--- src/rtl/seg_scan_readback.sv ---
// rtl/seg_scan_readback.sv - encodes scanned 7-segment digit/segment lines back into a 32-bit value
// Captures each digit after SETTLE stable cycles and reports frames and unknown patterns.
module seg_scan_readback #(
    parameter int unsigned SETTLE = 4
) (
    input  logic        clk,
    input  logic        rst,
    input  logic [7:0]  an,
    input  logic [7:0]  seg,
    output logic [31:0] value,
    output logic [7:0]  digit_valid,
    output logic        frame_done,
    output logic        bad_pattern
);

    localparam int CW = $clog2(SETTLE + 1);
    localparam logic [CW-1:0] LAST = CW'(SETTLE - 1);

    typedef enum logic {
        WAIT = 1'b0,
        HELD = 1'b1
    } state_t;

    state_t        state, state_next;
    logic [CW-1:0] cnt, cnt_next;
    logic [7:0]    an_r, seg_r;
    logic [7:0]    seen, seen_next;
    logic          changed;
    logic          capture;

    logic [7:0]    sel;
    logic          one_digit;
    logic [2:0]    idx;
    logic          hit;
    logic [3:0]    nib;
    logic          blank;
    logic          cap_ok;

    // seg[7] (dp) is deliberately left out of the lookup
    function automatic logic [4:0] encode(input logic [6:0] p);
        logic [4:0] r;
        case (p)
            7'h7E:   r = 5'h10;
            7'h30:   r = 5'h11;
            7'h6D:   r = 5'h12;
            7'h79:   r = 5'h13;
            7'h33:   r = 5'h14;
            7'h5B:   r = 5'h15;
            7'h5F:   r = 5'h16;
            7'h70:   r = 5'h17;
            7'h7F:   r = 5'h18;
            7'h7B:   r = 5'h19;
            7'h77:   r = 5'h1A;
            7'h1F:   r = 5'h1B;
            7'h4E:   r = 5'h1C;
            7'h3D:   r = 5'h1D;
            7'h4F:   r = 5'h1E;
            7'h47:   r = 5'h1F;
            default: r = 5'h00;
        endcase
        return r;
    endfunction

    always_ff @(posedge clk or posedge rst) begin
        if (rst) begin
            state <= WAIT;
            cnt   <= '0;
        end else begin
            state <= state_next;
            cnt   <= cnt_next;
        end
    end

    // Any input change restarts the stability count, whatever the state
    always_comb begin
        changed    = ({an, seg} != {an_r, seg_r});
        state_next = state;
        cnt_next   = cnt;
        capture    = 1'b0;
        if (changed) begin
            state_next = WAIT;
            cnt_next   = '0;
        end else begin
            case (state)
                WAIT: begin
                    if (cnt == LAST) begin
                        capture    = 1'b1;
                        state_next = HELD;
                    end else begin
                        cnt_next = cnt + 1'b1;
                    end
                end
                HELD: begin
                    state_next = HELD;
                end
                default: begin
                    state_next = WAIT;
                end
            endcase
        end
    end

    always_comb begin
        sel       = ~an_r;
        one_digit = (sel != 8'h00) && ((sel & (sel - 8'h01)) == 8'h00);
        idx       = 3'd0;
        for (int i = 0; i < 8; i++) begin
            if (sel[i]) begin
                idx = 3'(i);
            end
        end
        {hit, nib} = encode(seg_r[6:0]);
        blank      = (seg_r[6:0] == 7'h00);
        cap_ok     = capture && one_digit;
    end

    // A full mask is cleared on the pulse edge; a capture on that edge survives
    always_comb begin
        seen_next = (seen == 8'hFF) ? 8'h00 : seen;
        if (cap_ok) begin
            seen_next[idx] = 1'b1;
        end
    end

    always_ff @(posedge clk or posedge rst) begin
        if (rst) begin
            an_r        <= 8'hFF;
            seg_r       <= 8'h00;
            value       <= 32'h0;
            digit_valid <= 8'h00;
            frame_done  <= 1'b0;
            bad_pattern <= 1'b0;
            seen        <= 8'h00;
        end else begin
            an_r        <= an;
            seg_r       <= seg;
            seen        <= seen_next;
            frame_done  <= (seen == 8'hFF);
            bad_pattern <= cap_ok && !hit && !blank;
            if (cap_ok) begin
                digit_valid[idx] <= hit;
                if (hit) begin
                    value[{idx, 2'b00} +: 4] <= nib;
                end
            end
        end
    end

endmodule

--- config.mk ---
export PLATFORM = asap7
export DESIGN_NAME = seg_scan_readback
export DESIGN_NICKNAME = d
export VERILOG_FILES = /design/src/rtl/seg_scan_readback.sv
export SDC_FILE = /design/constraint.sdc
export NUM_CORES = 1
export LEC_CHECK = 0
export CAP_MARGIN = 20
export CORE_MARGIN = 1.5
export CORE_UTILIZATION = 60
export CORNER = WC
export DETAILED_ROUTE_END_ITERATION = 6
export DONT_BUFFER_PORTS = 1
export GPL_TIMING_DRIVEN = 0
export MAX_ROUTING_LAYER = M5
export PLACE_DENSITY = 0.85
export SETUP_SLACK_MARGIN = 20.0
export SYNTH_ARGS = -nofsm -noshare
export SYNTH_HDL_FRONTEND = slang
export SYNTH_SLANG_ARGS = --single-unit
--- constraint.sdc ---
# times in ps, capacitances in fF
create_clock -name clk -period 662 [get_ports clk]
set_input_delay 0 -clock clk [delete_from_list [all_inputs] [get_ports clk]]
set_output_delay 0 -clock clk [all_outputs]
set_load 2 [all_outputs]
# [After elaboration in Yosys (flattened, before gate mapping)]
# Cells that the tools add are included.
[totals] reg_bits=70 inputBits=18 out_inout_bits=42 wordCells=75
[classes] n_addsub=3 magnitude_cmp=2 n_eq_ne=21 shifts=2 n_mux=22 n_bitwise=4 n_reduce_logical=12
[ops] operator="7-bit equality test, second input constant" n=12
[ops] operator="5-bit one-hot mux with 16 select lines" n=1
[ops] operator="32-bit bitwise mux" n=1
[ops] operator="4-bit by 7-bit variable shift with 32-bit output, first input constant" n=1
[ops] operator="4-bit by 7-bit indexed part select with 32-bit output" n=1
[ops] operator="3-bit 2-to-1 mux" n=9
[ops] operator="7-bit by 6-bit equality test with 1-bit output, second input constant" n=3
[ops] operator="8-bit 2-to-1 mux" n=2
[ops] operator="16-bit inequality test" n=1
[ops] operator="8-bit AND" n=1
[ops] operator="8-bit bitwise mux" n=1
[ops] operator="8-bit equality test, second input constant" n=1
[ops] operator="8-bit logical NOT" n=1
[ops] operator="8-bit inverter" n=1
[ops] operator="8-bit bitwise OR" n=1
[ops] operator="8-bit nonzero test" n=1
[ops] operator="8-bit by 1-bit subtractor with 8-bit output, second input constant" n=1
[ops] operator="7-bit by 5-bit equality test with 1-bit output, second input constant" n=1
[ops] operator="7-bit logical NOT" n=1
[ops] operator="5-bit negation with 7-bit output" n=1
[ops] operator="1-bit 2-to-1 mux" n=6
[ops] operator="1-bit logical AND" n=5
[ops] operator="3-bit by 4-bit less-than comparator with 1-bit output, second input constant" n=1
[ops] operator="2-bit AND reduction" n=2
[ops] operator="other kinds (9)" n=10

# [Depth between registers and ports, before layout]
# Gate-level depths: netlist of the first run.
[logic_depth] word_depth=14 depth_mapped=10 depth_no_buf=7

# [Worst setup path before layout of the first run]
# OpenSTA, ideal clock, no wires.
[synth_timing] path_type="register -> register" startpoint="reg an_r[1]" endpoint="reg value[0]" setup_time_ps=34.2 arrival_ps=557.1 required_time_ps=627.8 path_slack_ps=70.7 stages_incl_launch_ff=10 path_buffers=2 synth_period_minus_slack_ps=591.3 cell_sequence="DFFASRHQNx1 XNOR2x2 OR4x1 OR5x2 OR4x1 BUFx6f OR2x2 BUFx2 NOR2x1 OA21x2"
[synth_via] elab_chain_cells=11 word_cells_on_any_way=21 classes_between="2 x add/sub; 1 x eq/ne; 2 x shift; 9 x mux; 2 x bitwise; 5 x reduce/logical"
[synth_rtl] element="start, declared" line_no="26" rtl="logic [7:0] an_r, seg_r;"
[synth_rtl] element="start signal, assigned" line_no="135" rtl="an_r <= an;"
[synth_rtl] element="8-bit inverter" line_no="104" rtl="sel = ~an_r;"
[synth_rtl] element="1-bit 2-to-1 mux" line_no="108" rtl="if (sel[i]) begin"
[synth_rtl] element="3-bit 2-to-1 mux (6 in series)" line_no="108"
[synth_rtl] element="5-bit negation with 7-bit output" line_no="143" rtl="value[{idx, 2'b00} +: 4] <= nib;"
[synth_rtl] element="4-bit by 7-bit indexed part select with 32-bit output or 4-bit by 7-bit variable shift with 32-bit output (tied branches)" line_no="143"
[synth_rtl] element="32-bit bitwise mux" line_no="143"
[synth_rtl] element="end signal, assigned by index" line_no="143"
[synth_rtl] element="end, declared" line_no="10" rtl="output logic [31:0] value,"
# Parallel ways exist; a longest one is shown, timed or not.
# A chain may end at the register's enable or synchronous reset.

# [Final worst setup path of the first run]
[layout_timing] startpoint="reg an_r[1]" endpoint="reg value[20]"
# The elaborated chain is that of the path after synthesis.

==> results of run 1 <==
## critical path: stages (launching register included)
cell         delay [ps]
DFFASRHQNx1         125
XNOR2x2              69
OR4x1                62
OR5x2                87
OR4x1                62
BUFx6f               39
OR3x1                47
BUFx3                40
NOR2x1               37
OA21x2               43
## worst max-delay path by stage
stage | from | end | slack, ps | cells after the start
2_1_floorplan | an_r[1] | value[0] | 71 | 9
3_3_place_gp | an_r[1] | value[14] | 44 | 8
3_5_place_dp | an_r[1] | value[14] | 36 | 8
4_1_cts | an_r[1] | value[14] | 22 | 8
5_1_grt | an_r[1] | value[1] | 16 | 9
6_report | an_r[1] | value[20] | 20 | 9
## cells by family (layout without fill, tap and decap cells)
family | after synthesis | count (layout)
xor+xnor | 17 | 17
flops | 70 | 70
simple gates | 128 | 128
buf+inv | 86 | 207
other cells | 1 | 70
compound gates | 88 | 88
## stage by stage
step	utilization, %	area (um2)	cells	hold slack, ps	setup slack, ps
6_report	77.87	70.73	650	3.303	20.27
5_1_grt	77.87	70.73	650	1.068	16.45
4_1_cts	77.46	70.36	647	0.1163	22.20
3_5_place_dp	67.70	61.50	531	-18.72	36.01
3_3_place_gp	67.03	60.89	529	-18.71	44.07
2_1_floorplan	-	58.84	459	-18.86	70.69
## flip-flops by register name, indices dropped and copies added (netlist names)
signal and count:
an_r 8, frame_done 1, state 1, value 32
bad_pattern 1, seen 8, seg_r 8, cnt 3
digit_valid 8
## synth_stat cells, types with 5 or more instances
master        n  area share [%]
AO21x1       25             3.9
AND2x2        9             1.4
AND5x1        6             1.3
AOI21x1       5             1.0
DFFASRHQNx1  70              48
AND4x1        8             1.5
OA21x2       30             5.5
NAND2x1      22             3.4
BUFx2        16             2.1
OR2x2        13             2.0
INVx1        63             4.9
NOR2x1       19             3.0
OR4x1        13             2.4
BUFx6f        5             1.3
OR3x1        18             2.8
XNOR2x2      15             4.3
OAI21x1      11             2.3
AND3x1        9             1.4
## power groups by stage
stage          logic, mW  clock network [mW]  registers (mW)
3_3_place_gp      0.0201                   0          0.0710
3_5_place_dp      0.0213                   0          0.0708
5_1_grt           0.0326              0.0607          0.0687
6_report          0.0311              0.0573          0.0687
4_1_cts           0.0295              0.0562          0.0685
2_1_floorplan     0.0185                   0          0.0709
## final cells by class
| type | instances | area [um2] |
|---|---|---|
| flip-flops and latches | 70 | 26.54 |
| multi-input cells | 233 | 24.55 |
| fillers | 399 | 20.11 |
| repair buffers | 105 | 8.092 |
| tie cells | 70 | 3.062 |
| inverters | 63 | 2.785 |
| plain buffers | 23 | 2.085 |
| well taps | 70 | 2.041 |
| clock inverters | 7 | 0.9185 |
| clock buffers | 9 | 0.6561 |
## layer usage
metal  global-route usage [%]  vias to the layer above
M1                          -                     1604
M2                      20.64                     2366
M3                      21.22                      359
M4                      3.021                       45
M5                      2.273                        0
M6                          -                        0
M7                          -                        -
## what timing repair did
action | CTS | global route
setup buffers | 0 | 2
resized for setup | 0 | 2
hold buffers | 100 | 1
endpoints found under the setup margin | 0 | 16
endpoints found under the hold margin | 92 | 1
==> run summary, run 1 <==
The run finished with clean final reports. The worst IR drop on VDD came out at 0.8651 mV. For the pin with the worst max-slew slack, the measured transition is 180.3 ps. The routed wirelength normalized by instance count works out to 1.957 um. The kind of critical path was register to register.

The flop and latch count out of synthesis came out at 70. Capturing element type of the critical path: a register. Summing the areas of all compound-gate instances in the mapped netlist gives 17.00% of the synthesized area. In this run, the clock network consumes 36.5% of the power.

Each instance of the synthesized netlist takes up on average 0.1431 um2. The first global-routing pass estimated 2.033 mm of wire. Top achievable clock speed: 1558 MHz. The level count of the clock H-tree was 3; the I/O pin total was 60.

The library cell used most frequently in the layout, excluding fill and tap cells, is BUFx2. Clock latency on the worst-skew pair, taken at its later pin, is 102 ps. The floorplan step defined a core boundary enclosing 90.83 um2.

After detailed routing, the number of remaining DRC violations is 0. The main combinational cell family by area after synthesis is simple AND/OR/NAND/NOR gates. For this run, the post-layout net count is 593. The initial utilization of the core area, before any placement, comes to 61.46%.

Data on the critical path arrives at its endpoint at 717 ps. Along the worst hold path, the cell count comes to 5. The final hold violation count is 0.

In this run the register-to-register setup slack is 20 ps. Worst-case headroom to the max-slew limit: 43.65%. The cell depth of the worst flop-to-flop path came out at 9.

The final-report max-slew violation count is 0, and the XOR/XNOR share of the synthesized area is 4.936%. The area growth from synthesis to layout is 26.69%. In the synthesized netlist the dominant register cell turns out to be DFFASRHQNx1. In this run, CTS created clock tree buffers numbering 9. The reg-to-reg startpoint was an_r[1]. The proportion of register bits with asynchronous set or reset after synthesis works out to 100.0%. The proportion of layout cells with a drive suffix above 1 came out at 38.97%.

Power spread over the standard cell area amounts to 2221 nW/um2. The total grt overflow is 0. The post-synthesis share of cell area spent on and, or, nand and nor gates was 21.81%; the number of I/O port buffers was 0. Worst hold path class: primary input to register. The overall routed net length is 1.272 mm. In this run the clock root is driven by a BUFx2. Setup repair after global routing left no endpoint under its margin. The tools report the sequential area share after synthesis as 47.53%.

After detailed routing, no signal wire sits above M5. Measured along the x axis, the die boundary spans 12.65 um. The per-cell via count in the routed design works out to 6.729.

STA classifies the critical path startpoint as a register. Along the worst path, the maximum fanout reaches 10. The all-layer global routing usage is 12.69%, and the number of synthesis warnings is 1.

The first routing iteration left 94 violations. Summing every instance area after synthesis gives 55.83 um2. The count of nets left with antenna violations after detail routing is 0, and the total number of clock tree sinks is 70. At the end of routability-driven placement, the weighted congestion stood at 0.5957.

Entering global routing, the biggest net connects 28 pins. Clock-pin slew was measured on the worst setup and hold paths at 65 ps. Adding up every negative setup slack in the final design gives 0 ps. In the detailed route, the total length drawn on M4 is 141 um. The internal power was 97.96 uW.

For the final database, setup skew stands at 11.71 ps. The routed layout has 4374 vias. Row generation in the floorplan step produced 35 rows. The logs give 43.7% for the fraction of power consumed by sequential logic and 0 for the number of antenna cells inserted. The run gives 4 as the number of iterations in the first detailed-routing pass.

The number of max-capacitance violations reported came out at 0. Total power for the finished layout comes to 157.1 uW. The total M3 wirelength after detailed routing is 667 um, and the ratio of final minimum period to clock period is 96.94%. The post-synthesis adder-cell area fraction is 0%, and the via count of the first global-routing pass is 4063.

TritonCTS built the clock tree. The longest clock path from root to sink contains 2 buffers. In the synthesized netlist, the number of instances is 390. The reported net switching power was 58.38 uW. The unique cell type count in the Yosys netlist was 34. The startpoint of the worst hold path was an[1].

The switching part of the total came out at 37.17%. For hold timing, the worst endpoint is an_r[1]. The detailed router put a total of 427 um of wire on M2. The tools report the capture point of the worst reg-to-reg path as value[20]. After legalization and detailed placement, the total HPWL measured 822.6 um. In this run the vertical extent of the chip is 12.65 um. The floorplan step defined a die boundary enclosing 159.9 um2.

The logic gate share of total power was 19.8%. At the worst endpoint, the required time is 737 ps. The minimum clock period after layout is 641.7 ps, and the number of failing setup endpoints in the final timing report is 0.

For the static leakage, the log shows 723.0 nW. In the layout the commonest cells are BUFx2 (127), DFFASRHQNx1 (70), TIEHIx1 (70), INVx1 (62), OA21x2 (30).
Note: power is estimated with default switching activity, not from simulation.
==> run 2, diff against run 1 <==
Settings changed: HOLD_SLACK_MARGIN set to 12.0.
==> run summary, run 2 (synthesis results as in run 1) <==
The flow ran to the end, and the final reports show no timing, DRC or antenna violations. The largest single stage delay on the critical path is 113 ps. The capturing element type of the critical path is a register. The initial utilization of the core area, before any placement, comes to 61.46%. The required arrival time at the worst endpoint is 737 ps, and the worst-case setup margin in the final layout is 29.38 ps. Setup total negative slack on the finished layout was measured at 0 ps.

The floorplan step defined a die boundary enclosing 159.9 um2. Clock latency on the worst-skew pair, taken at its later pin, is 103 ps. The run gives 0 as the final hold violation count. The signal on the critical path passes through BUFx2, OR2x2, OR5x1, AND3x1, AND3x1, NAND2x1, BUFx2, AO21x1, OA21x2. The final-layout fill cell count is 389. The tools report the placement-stage worst setup slack as 36.01 ps. The register clock-pin slew on the reported worst setup and hold paths came out at 67 ps. The worst register-to-register path ends at value[12].

The launch point of the critical path was seg_r[4]. The count of nets left with antenna violations after detail routing was 0; the total number of clock tree sinks was 70. For this design, the slowest cell found on the critical path is DFFASRHQNx1.

The final-report max-slew violation count was 0. The kind of start point of the critical path is a register. The signal arrival time at the worst endpoint is 708 ps. The termination of the worst setup path is value[12]. Max-cap violations in this run came to 0. The register with the most flip-flops in the layout has 32 of them.

The run gives 4 as the number of iterations in the first detailed-routing pass. Across the routed clock network, the largest skew measured is 12.27 ps. The tools report the total grt overflow as 0. Power spread over the standard cell area amounts to 2206 nW/um2.

In the routed layout, each cell is associated on average with a via count of 6.706. For the slack of the worst reg-to-reg path, the log shows 29 ps. The clock buffer count from CTS came out at 9.

TritonCTS built the clock tree. The kind of critical path was register to register. Dividing the final minimum period by the clock period gives 95.56%. After detailed routing, the number of remaining DRC violations is 0. The maximum count of clock buffers along a single path is 2, and the final estimated routing congestion in global placement is 0.5957.

The number of DRC markers after the initial detailed-route iteration was 127; the minimum clock period after layout was 632.6 ps. Counting tap cells, the placed design contains a total of 531 instances. The tree is rooted in a BUFx2.

Counting flops per register, the top entry is value. The library cell used most frequently in the layout, excluding fill and tap cells, is BUFx2. The first global-routing pass estimated 2.071 mm of wire. The total half-perimeter wirelength after legalization and detailed placement came out at 822.6 um. The height of the die was 12.65 um. The path class of the tightest hold or removal check is primary input to register. Entering global routing, the biggest net connects 28 pins. Buffers placed on the I/O ports in this run total 0. The routed wirelength normalized by instance count is 1.973 um.

The logs give 1581 MHz for the top achievable clock speed and 656 for the final cell count without fillers. The repair_antennas step left the layout with diodes totalling 0. The number of standard-cell rows in the floorplan is 35.

The post-route netlist has 40.10% of its cells at a drive strength greater than 1. The layout overhead on the synthesized area is 27.76%. The sequential cell area in the final layout is 26.54 um2. The top cell types in the final layout, fill and taps aside, are BUFx2 (134), DFFASRHQNx1 (70), TIEHIx1 (70), INVx1 (62), OA21x2 (30).

The level count of the clock H-tree was 3; the area taken by multi-input logic gates was 24.73 um2. Of all nets on the critical path, the largest fanout is 10. The core region is 90.83 um2.

The horizontal extent of the die is 12.65 um, and the via count of the first global-routing pass is 4127. After detailed routing, the total wire length is 1.294 mm. Setup repair after global routing left no endpoint under its margin. The worst IR drop on VDD is 0.9093 mV, and the final worst hold slack is 22.43 ps. The final-stage net count was 599.

Measured on the finished design, the core utilization comes to 78.52%. At the pin with the least slew margin, the transition time is 177.1 ps. The static leakage was 731.5 nW; the worst-case headroom to the max-slew limit was 44.66%. For the I/O pin total, the log shows 60.

Summing over every cut layer, the via total after detailed routing is 4399. The startpoint identified for the worst register-to-register timing path is seg_r[4]. The number of failing setup endpoints in the final timing report was 0. The cell depth of the worst flop-to-flop path came out at 9.

Global routing used 12.90% of the available tracks.
## run 2: cell count changes in the layout (fill, tap and decap cells not counted), sizes merged
cell	change
BUF	+6
## run 2: repair_timing
item,4_1_cts,5_1_grt
hold buffers,105,0
setup buffers,0,4
resized for setup,0,4
endpoints found under the hold margin,93,0
endpoints found under the setup margin,0,10
## run 2: worst min-delay path by stage
stage	endpoint	cells past startpoint	start	slack (ps)
2_1_floorplan	an_r[0]	0	an[0]	-19
3_3_place_gp	seg_r[5]	0	seg[5]	-19
3_5_place_dp	seg_r[4]	0	seg[4]	-19
4_1_cts	seg_r[2]	6	seg[2]	21
5_1_grt	an_r[5]	6	an[5]	20
6_report	seg_r[4]	6	seg[4]	22
## run 2: stage by stage
stage | cell area, um2 | power [mW]
after CTS | 70.73 | 0.1545
after floorplan | 58.84 | 0.08932
after global routing | 71.33 | 0.1623
final | 71.33 | 0.1574
after detailed placement | 61.50 | 0.09213
after global placement | 60.89 | 0.09117
## run 2: routing by layer
metal	global-route usage (%)	share of wire [%]	wire length [um]	up-vias
M2	20.57	33	423	2383
M5	2.778	3.2	41	0
M7	-	0	0	-
M6	-	0	0	0
M3	22.08	53	691	355
M1	-	-	-	1616
M4	2.431	11	137	45
## run 2: power breakdown
part	leakage [nW]	internal, mW	switching, mW	total (mW)
sequential	161	0.0674	0.00107	0.0686
combinational	550	0.0142	0.0169	0.0317
clock	20.4	0.0165	0.0405	0.0571
total	732	0.0982	0.0585	0.157
## run 2: layout make-up
type	instances	area share (%)
Inverter	63	3.904
Timing Repair Buffer	111	11.96
Clock inverter	7	1.288
Multi-Input combinational cell	233	34.67
Buffer	23	2.903
Tap cell	70	2.862
Tie cell	70	4.293
Clock buffer	9	0.9199
Sequential cell	70	37.20
## run 2: critical path: cells and delay by family, from the launching register on
kind | cells | cell delay, ps
buf+inv | 2 | 141
compound gates | 2 | 69
simple gates | 5 | 278
flops | 1 | 113
==> run 3, diff against run 2 <==
Settings changed: ABC_AREA set to 1, GPL_TIMING_DRIVEN 0 to unset.
==> run summary, run 3 <==
The final worst hold slack was 21.92 ps. Relative to the synthesized area, the layout overhead comes to 20.38%. In this run the remaining antenna-violating nets after routing total 0. TritonCTS built the clock tree. For the total half-perimeter wirelength after legalization and detailed placement, the log shows 932.2 um.

The via count of the first global-routing pass is 4298, and the placement-stage worst setup slack is 76.58 ps. The logs give 730 ps for the required arrival time at the worst endpoint and 2.270 mm for the global-route wire length before repair. Register clock-pin slew on the reported worst setup and hold paths: 66 ps. The instance count along the most critical hold path came out at 6. In the final layout, the share of cells above drive strength 1 is 27.60%. In this design, the stage delay of the slowest critical-path cell is 135 ps. Number of instances in the synthesized netlist: 466. Setup repair after global routing left no endpoint under its margin. The clock buffer count from CTS was 9.

The die covers 177.7 um2. In this run the most critical hold path is launched from seg[0]. Input and output buffers added on the ports amount to 0. Yosys attributes the largest share of cell area to DFFASRHQNx1 (41%), OAI21x1 (14%), NOR2x1 (8.3%).

The biggest area contributor in the post-synthesis netlist is DFFASRHQNx1. For the clock latency on the worst-skew pair, the log shows 103 ps. Counting flops per register, the top entry is value. The number of max-capacitance violations reported came out at 0. The cell with the most instances on the worst path is NOR2x1. After synthesis the cells add up to 64.04 um2. For this block, the initial DRC count from the detailed router was 101. The top achievable clock speed was 1620 MHz.

Once the floorplan was initialized, standard cells occupied 62.15% of the core. In this run the critical register-to-register path is captured at value[15]. Leaving out fill and tap cells, the most frequent cell in the layout is BUFx2. For this run the aggregate overflow at the end of global routing stands at 0. The cell with the most instances after synthesis was INVx1. On the critical path, the stage with the largest delay is an instance of DFFASRHQNx1. For this run, the share of the core covered by cells in the final layout is 74.81%. For this run, asynchronously set or reset flops after synthesis account for 100.0%. For hold timing, the worst endpoint is seg_r[0]. Summed over all cells, the static leakage comes to 714.1 nW. Wires add up to 1.483 mm. The floorplan step set the die height to 13.33 um. The worst-case headroom to the max-slew limit is 43.41%, and the final-stage net count is 658. The register with the most flip-flops in the layout has 32 of them. Measured in cells, the most critical reg-to-reg path has a length of 11. In this run the power density over the cells is 2060 nW/um2. Synthesis inferred 70 register bits. The clock arrives with 14.46 ps of skew. In this run the biggest area consumer among cell types represents 41.44% of the synthesized area.

The H-tree was split into 3 levels. Kind of critical path: register to register. Kind of start point of the critical path: a register. The I/O pin total was 60. The cell count after placement is 601. The worst hold path class was primary input to register. For the pin with the worst max-slew slack, the measured transition is 181.1 ps.

Row generation in the floorplan step produced 37 rows. The run gives 1 as the number of synthesis warnings. The tools report the via count of the routed design as 4681. Before antenna repair, the detailed router went through 4 iterations.

For this run, the number of standard cells in the final layout without fillers is 719. After layout, the worst setup slack is 44.56 ps. With fillers left out, the area of the finished cells amounts to 77.08 um2. The final-report max-slew violation count was 0. After detailed routing, the number of remaining DRC violations is 0. The startpoint identified for the worst register-to-register timing path is an_r[2]. Largest net degree at the start of global routing: 49.

The logs give 1.077 mV for the worst IR drop on VDD and 45 ps for the slack of the worst reg-to-reg path. For the worst setup path, the data arrival time is 685 ps. In the routed layout, each cell is associated on average with a via count of 6.510. The core region is 103.0 um2. The minimum clock period after layout is 617.4 ps. The maximum count of clock buffers along a single path is 2, and the mean instance size in the synthesized netlist is 0.1374 um2. Global routing used 13.14% of the available tracks across all layers. The die is 13.33 um wide. The top cell types in the final layout, fill and taps aside, are BUFx2 (113), INVx1 (86), OAI21x1 (76), DFFASRHQNx1 (70), TIEHIx1 (70). The routed wirelength normalized by instance count works out to 2.063 um. Capturing element type of the critical path: a register. The signal on the critical path passes through NOR2x2, NAND2x1, NOR2x1, AOI21x1, NOR2x1, NAND2x1, NOR2x1, NAND2x2, BUFx5, NOR2x1, OAI21x1. By count the netlist is led by INVx1 (87), OAI21x1 (76), DFFASRHQNx1 (70). The cell sitting at the root of the clock tree is a BUFx2. After synthesis, flip-flops and latches occupy 41.44% of the total area. In the final timing run, aggregate negative setup slack is 0 ps. The total number of clock tree sinks came out at 70. The final hold violation count was 0.

The placed instances occupy a cell area of 68.22 um2. After layout, the design draws a total of 158.8 uW. Setup violations remaining at the end of the flow were counted as 0. In this run the worst path has a maximum fanout of 32.

Dividing the final minimum period by the clock period gives 93.27%. The unique cell type count in the Yosys netlist is 30. In the synthesized netlist the dominant register cell turns out to be DFFASRHQNx1. The number of antenna cells inserted was 0; the final estimated routing congestion in global placement was 0.6214. The flow ran to the end, and the final reports show no timing, DRC or antenna violations.
==> run 3: cell types whose count changed in the layout (fill, tap and decap cells not counted), sizes merged, moves of 8 or more <==
cell   change
AO21      -19
OR5        -8
OR3       -11
OAI21     +65
NAND3     +20
INV       +29
OR4        -9
NAND2     +33
OR2       -12
NOR2      +47
OA21      -29
BUF       -27
==> run 3: layout make-up <==
class	instances	area [um2]
clock buffers	11	0.9331
flip-flops and latches	70	26.54
fillers	439	25.95
clock inverters	5	0.3937
tie cells	70	3.062
multi-input cells	291	32.00
repair buffers	105	7.800
well taps	74	2.158
inverters	93	4.199
==> run 3: how the worst max path moves through the flow <==
stage | start | to | cells after the start
5_1_grt | an_r[1] | value[15] | 11
2_1_floorplan | seg_r[1] | value[31] | 12
3_5_place_dp | an_r[2] | value[15] | 11
4_1_cts | an_r[2] | value[15] | 11
3_3_place_gp | an_r[2] | value[31] | 11
6_report | an_r[2] | value[15] | 11
==> run 3: routing by layer <==
layer / global-route usage, % / up-vias / routed length [um]
M1: - / 1718 / -
M2: 20.38 / 2562 / 467
M3: 21.88 / 349 / 795
M4: 3.217 / 52 / 157
M5: 3.532 / 0 / 62
M6: - / 0 / 0
M7: - / - / 0
==> run 3: kinds of logic (layout without fill, tap and decap cells) <==
group                     count (synthesis)  in the layout  synth area share, %
xor gates and xnor gates                 16             16                4.007
AOI/OAI and AO/OA                        92             92                16.46
and+or+nand+nor                         183            183                29.51
buffers and inverters                   104            214                8.515
other                                     1             70              0.06831
DFF                                      70             70                41.44
==> run 3: report_power, final <==
part           leakage [nW]  internal (mW)  switching [mW]
clock network          19.7         0.0197          0.0370
registers               156         0.0656         0.00265
logic                   538         0.0133          0.0199
total                   714         0.0986          0.0595
==> run 3: timing repair <==
item,4_1_cts,5_1_grt
setup buffers,0,0
hold buffers,101,1
endpoints found under the hold margin,66,1
==> run 3: worst max-delay path, delay by kind of cell (launching register included) <==
family,cells,cell delay [ps]
buffers and inverters,1,70
AO/OA/AOI/OAI,2,46
flip-flops,1,135
AND/OR/NAND/NOR,8,317
